$ cat src/rtl/mdr_mem_if_pkg.sv
// mdr_mem_if_pkg: shared types and default constants for the MDR memory interface.
//   mdr_state_e        - access FSM states (IDLE, RD_WAIT, WR_WAIT)
//   DATA_W_DEF         - default MDR / memory data width
//   TIMEOUT_CYCLES_DEF - default mem_req cycle limit per access (timeout build)
package mdr_mem_if_pkg;

    typedef enum logic [1:0] {
        IDLE    = 2'd0,
        RD_WAIT = 2'd1,
        WR_WAIT = 2'd2
    } mdr_state_e;

    localparam int DATA_W_DEF         = 32;
    localparam int TIMEOUT_CYCLES_DEF = 16;

endpackage

$ cat src/rtl/mdr_wait_timer.sv
// mdr_wait_timer: counts wait cycles of one memory access.
//   clk, clr   - clock, synchronous active-high reset (count -> 0)
//   clear_i    - restart the count (held while the FSM is idle, so every
//                access starts from 0)
//   tick_i     - one more wait cycle without mem_ready
//   expired_o  - current cycle is the last one allowed for the access
module mdr_wait_timer #(
    parameter int TIMEOUT_CYCLES = 16
) (
    input  logic clk,
    input  logic clr,
    input  logic clear_i,
    input  logic tick_i,
    output logic expired_o
);
    localparam int CW = $clog2(TIMEOUT_CYCLES + 1);

    logic [CW-1:0] cnt_q, cnt_d;

    always_comb begin
        cnt_d = cnt_q;
        if (clear_i)     cnt_d = '0;
        else if (tick_i) cnt_d = cnt_q + 1'b1;
    end

    always_ff @(posedge clk) begin
        if (clr) cnt_q <= '0;
        else     cnt_q <= cnt_d;
    end

    // The count is 0 in the first mem_req cycle, so TIMEOUT_CYCLES-1 marks
    // the final one.
    assign expired_o = (cnt_q == CW'(TIMEOUT_CYCLES - 1));

endmodule

$ cat src/rtl/mdr_mem_if.sv
// mdr_mem_if: memory data register plus read/write handshake to memory.
//   clk, clr     - clock, synchronous active-high reset
//   bus_mux_out  - bus value loaded into the MDR on mdr_in (idle only)
//   mdr_in       - MDR load strobe
//   read, write  - start a read into / write from the MDR (read wins)
//   mem_ready    - memory completion strobe; mem_rdata valid with it
//   mdr_q        - MDR contents; mem_wdata mirrors it
//   mem_req/mem_we - access in progress / access is a write
//   busy, done   - not idle / one-cycle completion pulse
//   timeout_err  - sticky timeout flag
// Optional feature: define MDR_TIMEOUT_EN to abort an access after
// TIMEOUT_CYCLES mem_req cycles without mem_ready. Without it the wait
// states wait indefinitely and timeout_err is 0.
module mdr_mem_if
    import mdr_mem_if_pkg::*;
#(
    parameter int DATA_W         = DATA_W_DEF,
    parameter int TIMEOUT_CYCLES = TIMEOUT_CYCLES_DEF
) (
    input  logic              clk,
    input  logic              clr,
    input  logic [DATA_W-1:0] bus_mux_out,
    input  logic              mdr_in,
    input  logic              read,
    input  logic              write,
    input  logic              mem_ready,
    input  logic [DATA_W-1:0] mem_rdata,
    output logic [DATA_W-1:0] mdr_q,
    output logic              mem_req,
    output logic              mem_we,
    output logic [DATA_W-1:0] mem_wdata,
    output logic              busy,
    output logic              done,
    output logic              timeout_err
);
    mdr_state_e state_q;
    logic       req_q, we_q, done_q, terr_q;
    logic       timeout_hit;

`ifdef MDR_TIMEOUT_EN
    logic expired;

    mdr_wait_timer #(.TIMEOUT_CYCLES(TIMEOUT_CYCLES)) u_timer (
        .clk       (clk),
        .clr       (clr),
        .clear_i   (state_q == IDLE),
        .tick_i    ((state_q != IDLE) && !mem_ready),
        .expired_o (expired)
    );

    // mem_ready is checked first in the FSM, so a completion in the final
    // cycle wins over the timeout.
    assign timeout_hit = expired;
`else
    assign timeout_hit = 1'b0;
`endif

    always_ff @(posedge clk) begin
        if (clr) begin
            state_q <= IDLE;
            mdr_q   <= '0;
            req_q   <= 1'b0;
            we_q    <= 1'b0;
            done_q  <= 1'b0;
            terr_q  <= 1'b0;
        end else begin
            done_q <= 1'b0;
            case (state_q)
                IDLE: begin
                    // Load happens alongside a start: a write sends the new
                    // value, a read later overwrites it.
                    if (mdr_in) mdr_q <= bus_mux_out;
                    if (read) begin
                        state_q <= RD_WAIT;
                        req_q   <= 1'b1;
                        we_q    <= 1'b0;
                    end else if (write) begin
                        state_q <= WR_WAIT;
                        req_q   <= 1'b1;
                        we_q    <= 1'b1;
                    end
                end
                RD_WAIT, WR_WAIT: begin
                    if (mem_ready) begin
                        if (state_q == RD_WAIT) mdr_q <= mem_rdata;
                        done_q  <= 1'b1;
                        state_q <= IDLE;
                        req_q   <= 1'b0;
                        we_q    <= 1'b0;
                    end else if (timeout_hit) begin
                        terr_q  <= 1'b1;
                        state_q <= IDLE;
                        req_q   <= 1'b0;
                        we_q    <= 1'b0;
                    end
                end
                default: begin
                    state_q <= IDLE;
                    req_q   <= 1'b0;
                    we_q    <= 1'b0;
                end
            endcase
        end
    end

    assign mem_req     = req_q;
    assign mem_we      = we_q;
    assign mem_wdata   = mdr_q;
    assign busy        = (state_q != IDLE);
    assign done        = done_q;
    assign timeout_err = terr_q;

endmodule

$ cat config.mk
export PLATFORM = asap7
export DESIGN_NAME = mdr_mem_if
export DESIGN_NICKNAME = d
export VERILOG_FILES = /design/src/rtl/mdr_mem_if_pkg.sv /design/src/rtl/mdr_wait_timer.sv /design/src/rtl/mdr_mem_if.sv
export SDC_FILE = /design/constraint.sdc
export NUM_CORES = 1
export LEC_CHECK = 0
export BUFFER_PORTS_ARGS = -buffer_cell BUFx2_ASAP7_75t_R
export CAP_MARGIN = 30
export CORE_MARGIN = 2
export CORE_UTILIZATION = 40
export CORNER = TC
export CTS_BUF_LIST = BUFx8_ASAP7_75t_R
export CTS_CLUSTER_DIAMETER = 50
export DETAILED_ROUTE_END_ITERATION = 16
export GPL_TIMING_DRIVEN = 0
export PLACE_DENSITY = 0.72
export SYNTH_ARGS = -nofsm -noshare
export SYNTH_HDL_FRONTEND = slang
export SYNTH_SLANG_ARGS = --single-unit
$ cat constraint.sdc
# times in ps, capacitances in fF
create_clock -name clk -period 280 [get_ports clk]
set_input_delay 14 -clock clk [delete_from_list [all_inputs] [get_ports clk]]
set_output_delay 14 -clock clk [all_outputs]
set_load 5 [all_outputs]
# After elaboration in Yosys (flattened, before gate mapping)
# Cells that the tools add are included.
[totals]
reg_bits = 37
latchBits = 0
ramBits = 0
romBits = 0
inputBits = 70
output_inout_bits = 69
elab_cells = 34
n_memories = 0
[classes]
n_addsub = 0
multipliers = 0
div_mod_pow = 0
order_cmp = 0
n_eq_ne = 6
shifts = 0
mux = 15
bitwise_logic = 1
reduce_logical = 7
[ops]
columns = ["operator", "n"]
rows = [
  ["32-bit 2-to-1 mux", 3],
  ["32-bit case mux with 2 select lines", 1],
  ["2-bit 2-to-1 mux", 3],
  ["2-bit != test (second input constant)", 3],
  ["1-bit 2-to-1 mux", 5],
  ["1-bit case mux with 2 select lines", 2],
  ["2-bit case mux with 2 select lines", 1],
  ["4-bit AND reduction", 1],
  ["2-bit nonzero test", 2],
  ["2-bit OR reduction", 2],
  ["3-bit != test (second input constant)", 1],
  ["2-bit by 1-bit equality test with 1-bit output (second input constant)", 1],
  ["2-bit equality test (second input constant)", 1],
  ["2-bit logical NOT", 1],
  ["2-bit AND reduction", 1],
  ["1-bit NOT", 1],
]

# Logic depth before layout (Yosys ltp)
# Gate-level depths: netlist of the first run.
[depth]
word_depth = 4
ltp_mapped = 6
depth_no_buf = 4

# Least setup slack after synthesis of the first run
# OpenSTA, ideal clock, no wires.
[synth_timing]
kind = "register to register"
start = "register state_q[0]"
end = "register mdr_q[10]"
setup_ps = 20.4
arrival_ps = 189.5
required_time_ps = 259.6
setup_slack_ps = 70.1
stages_incl_launch_ff = 7
path_buffers = 2
period_less_slack_ps = 209.9
cell_sequence = "DFFHQNx1 -> BUFx6f -> XOR2x2 -> BUFx6f -> NAND2x1 -> AND4x1 -> AOI211x1"
[synth_via]
elab_chain_len = 4
word_cells_on_any_way = 10
classes_between = "eq/ne: 5; mux: 1; reduce/logical: 4"
[synth_rtl]
columns = ["item", "line", "source"]
rows = [
  ["start, declared", "mdr_mem_if.sv:36", "mdr_state_e state_q;"],
  ["start signal, assigned", "mdr_mem_if.sv:60", "state_q <= IDLE;"],
  ["start signal, assigned", "mdr_mem_if.sv:74", "state_q <= RD_WAIT;"],
  ["start signal, assigned", "mdr_mem_if.sv:78", "state_q <= WR_WAIT;"],
  ["2-bit by 1-bit equality test with 1-bit output or 2-bit equality test (tied branches)", "mdr_mem_if.sv:68, mdr_mem_if.sv:85", ""],
  ["2-bit OR reduction", "mdr_mem_if.sv:68", "case (state_q)"],
  ["2-bit != test (no source line) or 2-bit nonzero test (tied branches)", "n/a", ""],
  ["4-bit AND reduction (no source line)", "n/a", ""],
  ["end signal, assigned", "mdr_mem_if.sv:72", "if (mdr_in) mdr_q <= bus_mux_out;"],
  ["end signal, assigned", "mdr_mem_if.sv:85", "if (state_q == RD_WAIT) mdr_q <= mem_rdata;"],
  ["end, declared", "mdr_mem_if.sv:28", "output logic [DATA_W-1:0] mdr_q,"],
]
# Parallel ways exist; a longest one is shown, timed or not.
# A chain may end at the register's enable or synchronous reset.

# Worst setup path in the final report of the first run
[layout_timing]
start = "register state_q[0]"
end = "register mdr_q[19]"
# Same word-level chain as after synthesis.

==> results.json, run 1 <==
{
  "synth-xor-area-share_pct": 0.9974,
  "min_path_type": "in -> reg",
  "dieWidth_um": 13.17,
  "track_usage_pct": 6.456,
  "period_share_pct": 79.26,
  "h-tree-depth": 2,
  "synth_fa_ha_area_share_pct": 0.3903,
  "drtIter0Drc": 44,
  "post-place-ws_ps": 59.01,
  "syn-mean-instance-area_sq_um": 0.1223,
  "yosys_warnings": 1,
  "dp.cells": 477,
  "yosys.area_share.simple_pct": 28.62,
  "cts_sinks": 36,
  "start_kind": "register",
  "syn_nets": 345,
  "ys_ff_latch": 36,
  "cp.required_ps": 311,
  "slew_viol_final": 0,
  "p_leak_nw": 38.69,
  "synth_comb_area_leader": "simple AND/OR/NAND/NOR gates",
  "coreArea_sq_um": 80.83,
  "period_needed_ps": 221.9,
  "place.gp.congestion": 0.5685,
  "synth-compound-area-share_pct": 18.56,
  "grt_overflow": 0,
  "final_cell_mix": "BUFx2, NAND2x1, INVx1, DFFHQNx1, AOI211x1",
  "grt_pass1_wl_mm": 1.478,
  "worst_slack_ps": 58.07,
  "first_pass_iters": 3,
  "fin_hold_ws_ps": 0.4236,
  "drive_gt1_share_pct": 50.12,
  "drcViolationCount": 0,
  "cap_violations": 0,
  "cts_tree": "built",
  "clk_latency_ps": 46,
  "finalHoldViolCount": 0,
  "slew_headroom_pct": 80.36,
  "syn_to_final_growth_pct": 39.03,
  "p_per_area_mw_per_mm2": 12190,
  "cp-end-kind": "register",
  "multiInputGateArea_sq_um": 16.33,
  "synth_top_cell_area_share_pct": 31.22,
  "dpl.hpwl_um": 775.3,
  "wl_per_cell_um": 1.922,
  "status": "finished, final reports clean",
  "antennaDiodeCount": 0,
  "vias_per_cell": 5.772,
  "rsz0062_at_grt": "false",
  "netlist_instances": 275,
  "grt_pass1_vias": 2789,
  "synth_area_sq_um": 33.62,
  "routed_wirelength_um": 936,
  "final.setup.tns_ps": 0,
  "cts_buffers": 5,
  "ant_nets": 0,
  "cts.clk_slew.worst_paths_ps": 14,
  "layout.cells.non_filler": 487,
  "worstPathMaxFanout": 10,
  "critical_path_class": "reg -> reg",
  "finalSetupViolCount": 0,
  "ys_seq_area_share_pct": 31.22,
  "fill_cells": 482,
  "ys_types": 23,
  "fin_nets": 490,
  "finClkSkew_ps": 1.601,
  "clockBufferDepth": 2,
  "max-vdd-ir-drop_v": 0.004379,
  "worstMarginPinSlew_ps": 62.85,
  "arrival_ps": 253,
  "yosysTopAreaCell": "DFFHQNx1",
  "grt_start_max_net_pins": 11,
  "ios": 139,
  "clock-root-buffer": "BUFx8",
  "final_common_cell": "BUFx2",
  "final_core_util_pct": 57.83,
  "synth_area_leaders": "DFFHQNx1, NAND2x1, AOI211x1",
  "seqCellArea_sq_um": 10.50,
  "rows": 33,
  "die_area_sq_um": 173.4,
  "via_count": 2811,
  "die_y_um": 13.17,
  "initial_core_util_pct": 41.59,
  "max_freq_mhz": 4506,
  "numPortBuffers": 136
}
[area by class of cell]
class	count	area share (%)
Multi-Input combinational cell	144	34.93
Buffer	55	10.79
Clock buffer	6	2.246
Tie cell	1	0.09357
Sequential cell	36	22.46
Clock inverter	2	0.1871
Inverter	39	3.649
Timing Repair Buffer	138	21.52
Tap cell	66	4.117
[registers in the layout, summed over array words and instances, names as in the netlist]
register and count:
state_q 2, mem_req 1, mdr_q 32, done 1
[cells by family after synthesis]
| kind of cell | Yosys count |
|---|---|
| XOR/XNOR | 2 |
| flip-flops | 36 |
| AND/OR/NAND/NOR | 103 |
| AO/OA/AOI/OAI | 38 |
| adder cells (fa/ha/maj) | 1 |
| other | 1 |
| buffers and inverters | 94 |
[worst paths after layout]
| path | startpoint | to | slack (ps) | cells after the start |
|---|---|---|---|---|
| worst min-delay path | clr | mdr_q[0] | 0.4 | 3 |
| worst max register to register | state_q[0] | mdr_q[19] | 58 | 6 |
| worst max-delay path | state_q[0] | mdr_q[19] | 58 | 6 |
| worst min register to register | mdr_q[0] | mdr_q[0] | 58 | 1 |
[through the flow]
| stage | total power, mW | instance area [sq um] |
|---|---|---|
| CTS | 0.5756 | 46.74 |
| global route | 0.5899 | 46.74 |
| floorplan | 0.3794 | 33.62 |
| global placement | 0.4506 | 45.46 |
| finish | 0.5698 | 46.74 |
| detailed placement | 0.4521 | 45.46 |
[where the power goes]
part / total, mW / switching [mW] / internal (mW)
logic: 0.255 / 0.150 / 0.105
registers: 0.190 / 0.0111 / 0.179
clock network: 0.125 / 0.0507 / 0.0739
[metal layers]
layer | up-vias | routed length, um | global-route usage [%] | part of all wire [%]
M3 | 201 | 364 | 10.65 | 39
M5 | 0 | 79 | 3.247 | 8.4
M7 | - | 0 | 0 | 0
M2 | 1379 | 365 | 13.61 | 39
M6 | 0 | 0 | 0 | 0
M1 | 1156 | - | - | -
M4 | 75 | 126 | 4.566 | 13
[Yosys cell counts]
| cell type | number |
|---|---|
| AO21x1 | 1 |
| AND4x2 | 2 |
| AND3x1 | 2 |
| NAND2x1 | 65 |
| XNOR2x1 | 1 |
| OA211x2 | 3 |
| DFFHQNx1 | 36 |
| AO21x2 | 1 |
| OA21x2 | 1 |
| INVx1 | 39 |
| BUFx6f | 13 |
| AND2x2 | 1 |
| BUFx3 | 3 |
| AND2x4 | 1 |
| TIELOx1 | 1 |
| NOR2x1 | 1 |
| NAND2x2 | 1 |
| XOR2x2 | 1 |
| AOI211x1 | 32 |
| AND4x1 | 30 |
| MAJx2 | 1 |
| BUFx2 | 38 |
| BUFx5 | 1 |
[critical path, cell delays in order, from the launching register on]
cell and delay, ps:
DFFHQNx1 52, BUFx6f 26, XOR2x2 50, BUFx6f 31, NAND2x1 10, AND4x1 19
AOI211x1 15
[timing repair]
action	in CTS	in global routing
setup buffers	0	0
hold buffers	2	0
gates resized for setup	0	0
endpoints found under the setup margin	0	0
endpoints found under the hold margin	3	0
(Power assumes the default switching activity.)
==> inputs of run 2 (changes only) <==
ABC_AREA = 1   (was not set)
clock period = 190 ps   (was 280 ps; I/O delays follow)
==> run 2 against run 1 <==
Sequential share of layout area decreased by 5.0 points. Setup slack got worse by 100 ps. The flow now finishes with violations (negative setup slack). Clock power increased by 54%. Count of clock-buffer cells in the layout unchanged. Wire length increased by 14%. Non-clock buffer count increased by 50. Largest cell class unchanged.
==> results.json, run 2 <==
{
  "status": "finished, violations left",
  "violations": "negative setup slack",
  "critical_path_class": "reg -> reg",
  "cts_buffers": 5,
  "routed_wirelength_mm": 1.064,
  "die_area_sq_um": 200.0,
  "final_cell_mix": "BUFx2, OAI21x1, NAND2x1, NOR2x2, INVx1",
  "synth-xor-area-share_pct": 0.7793,
  "regToRegStartpoint": "state_q[0]",
  "placed_cell_area_sq_um": 53.29,
  "synth_common_cells": "NAND2x1, OAI21x1, NOR2x2, BUFx2, INVx1",
  "fin_nets": 612,
  "synth_fa_ha_area_share_pct": 0,
  "worstMarginPinSlew_ps": 74.98,
  "synth_area_sq_um": 41.16,
  "async_flop_share_pct": 0,
  "cts_tree": "built",
  "hold_depth": 5,
  "syn_to_final_growth_pct": 45.77,
  "first_pass_iters": 2,
  "post-place-ws_ps": -78.36,
  "clk_latency_ps": 47,
  "layout.cells.non_filler": 615,
  "ys_types": 18,
  "syn_nets": 415,
  "yosys.area_share.simple_pct": 38.26,
  "critPathMaxStageDelay_ps": 49,
  "r2r_cells": 8,
  "synth_ff_type": "DFFHQNx1",
  "period_needed_ps": 236.2,
  "antennaDiodeCount": 0,
  "h-tree-depth": 2,
  "track_usage_pct": 6.468,
  "startpoint": "state_q[0]",
  "largest_reg_flops": 32,
  "syn-mean-instance-area_sq_um": 0.1193,
  "final_area_sq_um": 60.00,
  "totalPowerFinal_mw": 1.272,
  "final_core_util_pct": 61.45,
  "drtIter0Drc": 50,
  "ys_seq_area_share_pct": 25.50,
  "cap_violations": 0,
  "worst_slack_ps": -46.17,
  "p_per_area_mw_per_mm2": 21210,
  "crit_top_cell": "NOR2x2",
  "wl_per_cell_um": 1.730,
  "finalSetupViolCount": 35,
  "dpl.hpwl_um": 862.4,
  "synth-compound-area-share_pct": 19.98,
  "dp.cells": 554,
  "finalHoldViolCount": 0,
  "synth_top_cell_area_share_pct": 25.50,
  "min_path_type": "in -> reg",
  "dieWidth_um": 14.14,
  "slew_viol_final": 0,
  "hp-start": "bus_mux_out[13]",
  "grt_overflow": 0,
  "start_kind": "register",
  "synth_comb_area_leader": "simple AND/OR/NAND/NOR gates",
  "ys_ff_latch": 36,
  "drcViolationCount": 0,
  "yosys_warnings": 1,
  "worstPathMaxFanout": 5,
  "vias_per_cell": 5.400,
  "clockBufferDepth": 2,
  "p_leak_nw": 51.95,
  "fill_cells": 551,
  "cp_slowest_cell": "DFFHQNx1",
  "arrival_ps": 273,
  "grt_pass1_vias": 3269,
  "max_freq_mhz": 4234,
  "initial_core_util_pct": 42.16,
  "yosysTopAreaCell": "DFFHQNx1",
  "cp_cell_sequence": "BUFx3 -> XOR2x2 -> AOI21x1 -> INVx3 -> BUFx6f -> BUFx12f -> NOR2x2 -> NOR2x2",
  "slew_headroom_pct": 76.57,
  "via_count": 3321,
  "drive_gt1_share_pct": 58.75,
  "synth_area_leaders": "DFFHQNx1, NOR2x2, OAI21x1",
  "fin_hold_ws_ps": 0.7876,
  "coreArea_sq_um": 97.63,
  "largest-register": "mdr_q",
  "final_common_cell": "BUFx2",
  "cp.required_ps": 227,
  "grt_pass1_wl_mm": 1.645,
  "cp-end-kind": "register",
  "ios": 139,
  "max-vdd-ir-drop_v": 0.006550,
  "clock-root-buffer": "BUFx8",
  "finClkSkew_ps": 1.861,
  "final.setup.tns_ps": -1439,
  "period_share_pct": 124.3,
  "rsz0062_at_grt": "true",
  "numPortBuffers": 137,
  "reg_top3": "mdr_q: 32 flops, state_q: 2 flops",
  "cts_sinks": 36,
  "netlist_instances": 345,
  "grt_start_max_net_pins": 12,
  "die_y_um": 14.14,
  "place.gp.congestion": 0.5328,
  "cts.clk_slew.worst_paths_ps": 15,
  "rows": 36,
  "ant_nets": 0
}
==> run 2: kinds of logic (layout without fill, tap and decap cells) <==
family / after synthesis / in the layout
buf+inv: 95 / 293
simple gates: 140 / 140
xor+xnor: 2 / 2
flops: 36 / 36
other cells: 1 / 1
compound gates: 71 / 71
==> run 2: area by class of cell <==
class / count / area (sq um) / area share (%)
multi-input combinational: 213 / 24.35 / 40.58
timing repair buffer: 192 / 15.08 / 25.13
sequential: 36 / 10.50 / 17.50
buffer: 51 / 4.841 / 8.068
tap: 72 / 2.100 / 3.499
inverter: 42 / 1.925 / 3.208
clock buffer: 6 / 1.050 / 1.750
clock inverter: 2 / 0.1166 / 0.1944
tie: 1 / 0.04374 / 0.07290
==> run 2: worst paths after layout <==
kind,slack [ps],to
worst max-delay path,-46,mdr_q[11]
worst min-delay path,0.8,mdr_q[13]
worst max register to register,-46,mdr_q[11]
worst min register to register,63,mem_req
==> run 2: timing repair <==
action / 4_1_cts / 5_1_grt
resized for setup: 29 / 11
gates cloned: 2 / 0
hold buffers: 35 / 0
setup endpoints to repair: 36 / 37
setup buffers: 14 / 4
hold endpoints to repair: 32 / 0
pin swaps: 5 / 6
==> run 2: power by group <==
group | switching [mW] | internal (mW)
Sequential | 0.00997 | 0.287
Clock | 0.0829 | 0.110
Combinational | 0.467 | 0.316
==> run 2: worst max-delay path: cells and delay by family (launching register included) <==
| family | cells | cell delay (ps) |
|---|---|---|
| and+or+nand+nor | 2 | 24 |
| xor gates and xnor gates | 1 | 40 |
| buffers and inverters | 4 | 86 |
| AOI/OAI and AO/OA | 1 | 22 |
| DFF | 1 | 49 |
==> run 2: layer usage <==
metal,GRT usage [%],routed length [um],vias to the layer above
M1,-,-,1405
M2,12.53,371,1650
M3,11.88,462,187
M4,4.486,138,79
M5,3.101,92,0
M6,0,0,0
M7,0,0,-
==> inputs of run 3 (changes only) <==
CTS_BUF_LIST = BUFx2_ASAP7_75t_R   (was BUFx8_ASAP7_75t_R)
SETUP_SLACK_MARGIN = 2.0   (was not set)
TNS_END_PERCENT = 50   (was not set)
==> run 3 against run 2 <==
Non-clock buffer count rose by 34. Die area stayed put. Setup slack worse by 8.4 ps. Clock skew up 3.3 ps. Clock power fell by 45%. Sequential share of layout area decreased by 0.83 points. The run still ends with negative setup slack unresolved. Highest routed layer unchanged. Wire length up 7.3%. Core utilization increased by 3.1 points.
==> results.json, run 3 (synthesis results as in run 2) <==
{
  "cts_buffers": 5,
  "reg2reg_setup_slack_ps": -55,
  "cp_slowest_cell": "DFFHQNx1",
  "period_share_pct": 128.7,
  "max-vdd-ir-drop_v": 0.005983,
  "finClkSkew_ps": 5.158,
  "hp-start": "mem_ready",
  "cp.required_ps": 230,
  "rows": 36,
  "initial_core_util_pct": 42.16,
  "fill_cells": 501,
  "cts_tree": "built",
  "grt_start_max_net_pins": 11,
  "ios": 139,
  "cp_cell_sequence": "BUFx3 -> XOR2x2 -> AOI21x1 -> INVx3 -> BUFx6f -> BUFx12f -> NOR2x2 -> NOR2x2",
  "coreArea_sq_um": 97.63,
  "place.gp.congestion": 0.5297,
  "period_needed_ps": 244.5,
  "max_freq_mhz": 4089,
  "slew_headroom_pct": 76.60,
  "final.setup.tns_ps": -1687,
  "grt_pass1_vias": 3480,
  "cts_sinks": 36,
  "largest_reg_flops": 32,
  "die_area_sq_um": 200.0,
  "final_cell_mix": "BUFx2, OAI21x1, NAND2x1, NOR2x2, DFFHQNx1",
  "fin_nets": 646,
  "status": "finished, violations left",
  "finalSetupViolCount": 36,
  "clockBufferDepth": 2,
  "r2r_cells": 8,
  "wl_m3_um": 495,
  "drtIter0Drc": 18,
  "cp.depth": 8,
  "critical_path_class": "reg -> reg",
  "h-tree-depth": 2,
  "placed_cell_area_sq_um": 53.25,
  "wl_m4_um": 142,
  "first_pass_iters": 2,
  "min_to": "mem_req",
  "clock-root-buffer": "BUFx2",
  "clk_latency_ps": 53,
  "arrival_ps": 285,
  "grt_overflow": 0,
  "routed_wirelength_mm": 1.142,
  "p_leak_nw": 56.08,
  "cap_violations": 0,
  "dpl.hpwl_um": 851.1,
  "crit_family": "buffers and inverters",
  "syn_to_final_growth_pct": 53.03,
  "reg_top3": "mdr_q: 32 flops, state_q: 2 flops",
  "grt_pass1_wl_mm": 1.769,
  "totalPowerFinal_mw": 1.223,
  "rsz0062_at_grt": "true",
  "slew_viol_final": 0,
  "dieWidth_um": 14.14,
  "regToRegStartpoint": "state_q[0]",
  "critPathMaxStageDelay_ps": 55,
  "wl_per_cell_um": 1.762,
  "worst_slack_ps": -54.53,
  "min_path_type": "in -> reg",
  "final_common_cell": "BUFx2",
  "numPortBuffers": 137,
  "hold_depth": 5,
  "start_kind": "register",
  "track_usage_pct": 6.833,
  "via_count": 3585,
  "ant_nets": 0,
  "final_area_sq_um": 62.99,
  "m2_length_um": 417,
  "violations": "negative setup slack",
  "crit_top_cell": "NOR2x2",
  "largest-register": "mdr_q",
  "cts.clk_slew.worst_paths_ps": 35,
  "drive_gt1_share_pct": 66.84,
  "drcViolationCount": 0,
  "cp_num_buf_inv": 4,
  "vias_per_cell": 5.532,
  "cp-end-kind": "register",
  "worstPathMaxFanout": 6,
  "p_per_area_mw_per_mm2": 19420,
  "worstMarginPinSlew_ps": 74.88,
  "antennaDiodeCount": 0,
  "die_y_um": 14.14,
  "regToRegEndpoint": "mdr_q[19]",
  "finalHoldViolCount": 0
}
==> run 3: changes by cell type in the layout (fill, tap and decap cells not counted), moves of 2 or more <==
cell / before / now
BUFx4f: 0 / 4
BUFx3: 19 / 34
BUFx8: 6 / 0
BUFx12f: 6 / 8
BUFx2: 208 / 226
INVx1: 39 / 7
INVx2: 2 / 34
==> run 3: final cells by class <==
type	count	area [sq um]	share of cell area, %
inverter	42	2.391	3.796
multi-input combinational	213	24.41	38.75
clock inverter	2	0.1166	0.1852
tie	1	0.04374	0.06944
clock buffer	5	0.3645	0.5787
sequential	36	10.50	16.67
buffer	53	5.468	8.681
tap	72	2.100	3.333
timing repair buffer	224	17.60	27.94
==> run 3: tightest hold or removal path: stages <==
cell     delay (ps)
BUFx2            13
BUFx2            19
NOR2x1           12
OAI21x1          12
AOI21x1           8
==> run 3: repair_timing <==
| item | CTS | global route |
|---|---|---|
| setup buffers | 10 | 3 |
| endpoints found under the setup margin | 38 | 70 |
| cloned | 3 | 0 |
| hold buffers | 71 | 0 |
| resized for setup | 37 | 70 |
| pin swaps | 2 | 3 |
| hold endpoints to repair | 36 | 0 |
==> run 3: routing by layer <==
layer	global-route usage (%)	up-vias	part of all wire, %
M7	0.2029	-	0
M6	0	0	0
M5	2.632	0	7.5
M4	3.927	74	12
M3	12.60	228	43
M2	14.34	1811	37
M1	-	1472	-
==> run 3: worst max path at each step <==
stage | startpoint | end | slack [ps]
5_1_grt | state_q[0] | mdr_q[20] | -64
3_3_place_gp | state_q[1] | mdr_q[16] | -77
2_1_floorplan | state_q[1] | mdr_q[2] | -58
4_1_cts | state_q[0] | mdr_q[19] | -56
3_5_place_dp | state_q[1] | mdr_q[22] | -76
6_report | state_q[0] | mdr_q[19] | -55
==> run 3: power breakdown <==
part           switching [mW]  leakage (nW)  internal (mW)
Combinational           0.475          47.5          0.340
Sequential             0.0177          8.16          0.284
Clock                  0.0766         0.443         0.0297
Total                   0.570          56.1          0.654
==> run 3: through the flow <==
step                worst slack [ps]  cells  hold WS (ps)  util (%)
detailed placement            -75.79    554         26.06     54.54
floorplan                     -57.64    345         4.209         -
finish                        -54.53    648         1.837     64.52
CTS                           -55.57    645        0.2997     62.72
global placement              -76.82    554         25.77     54.54
global route                  -64.25    648       0.07096     64.52
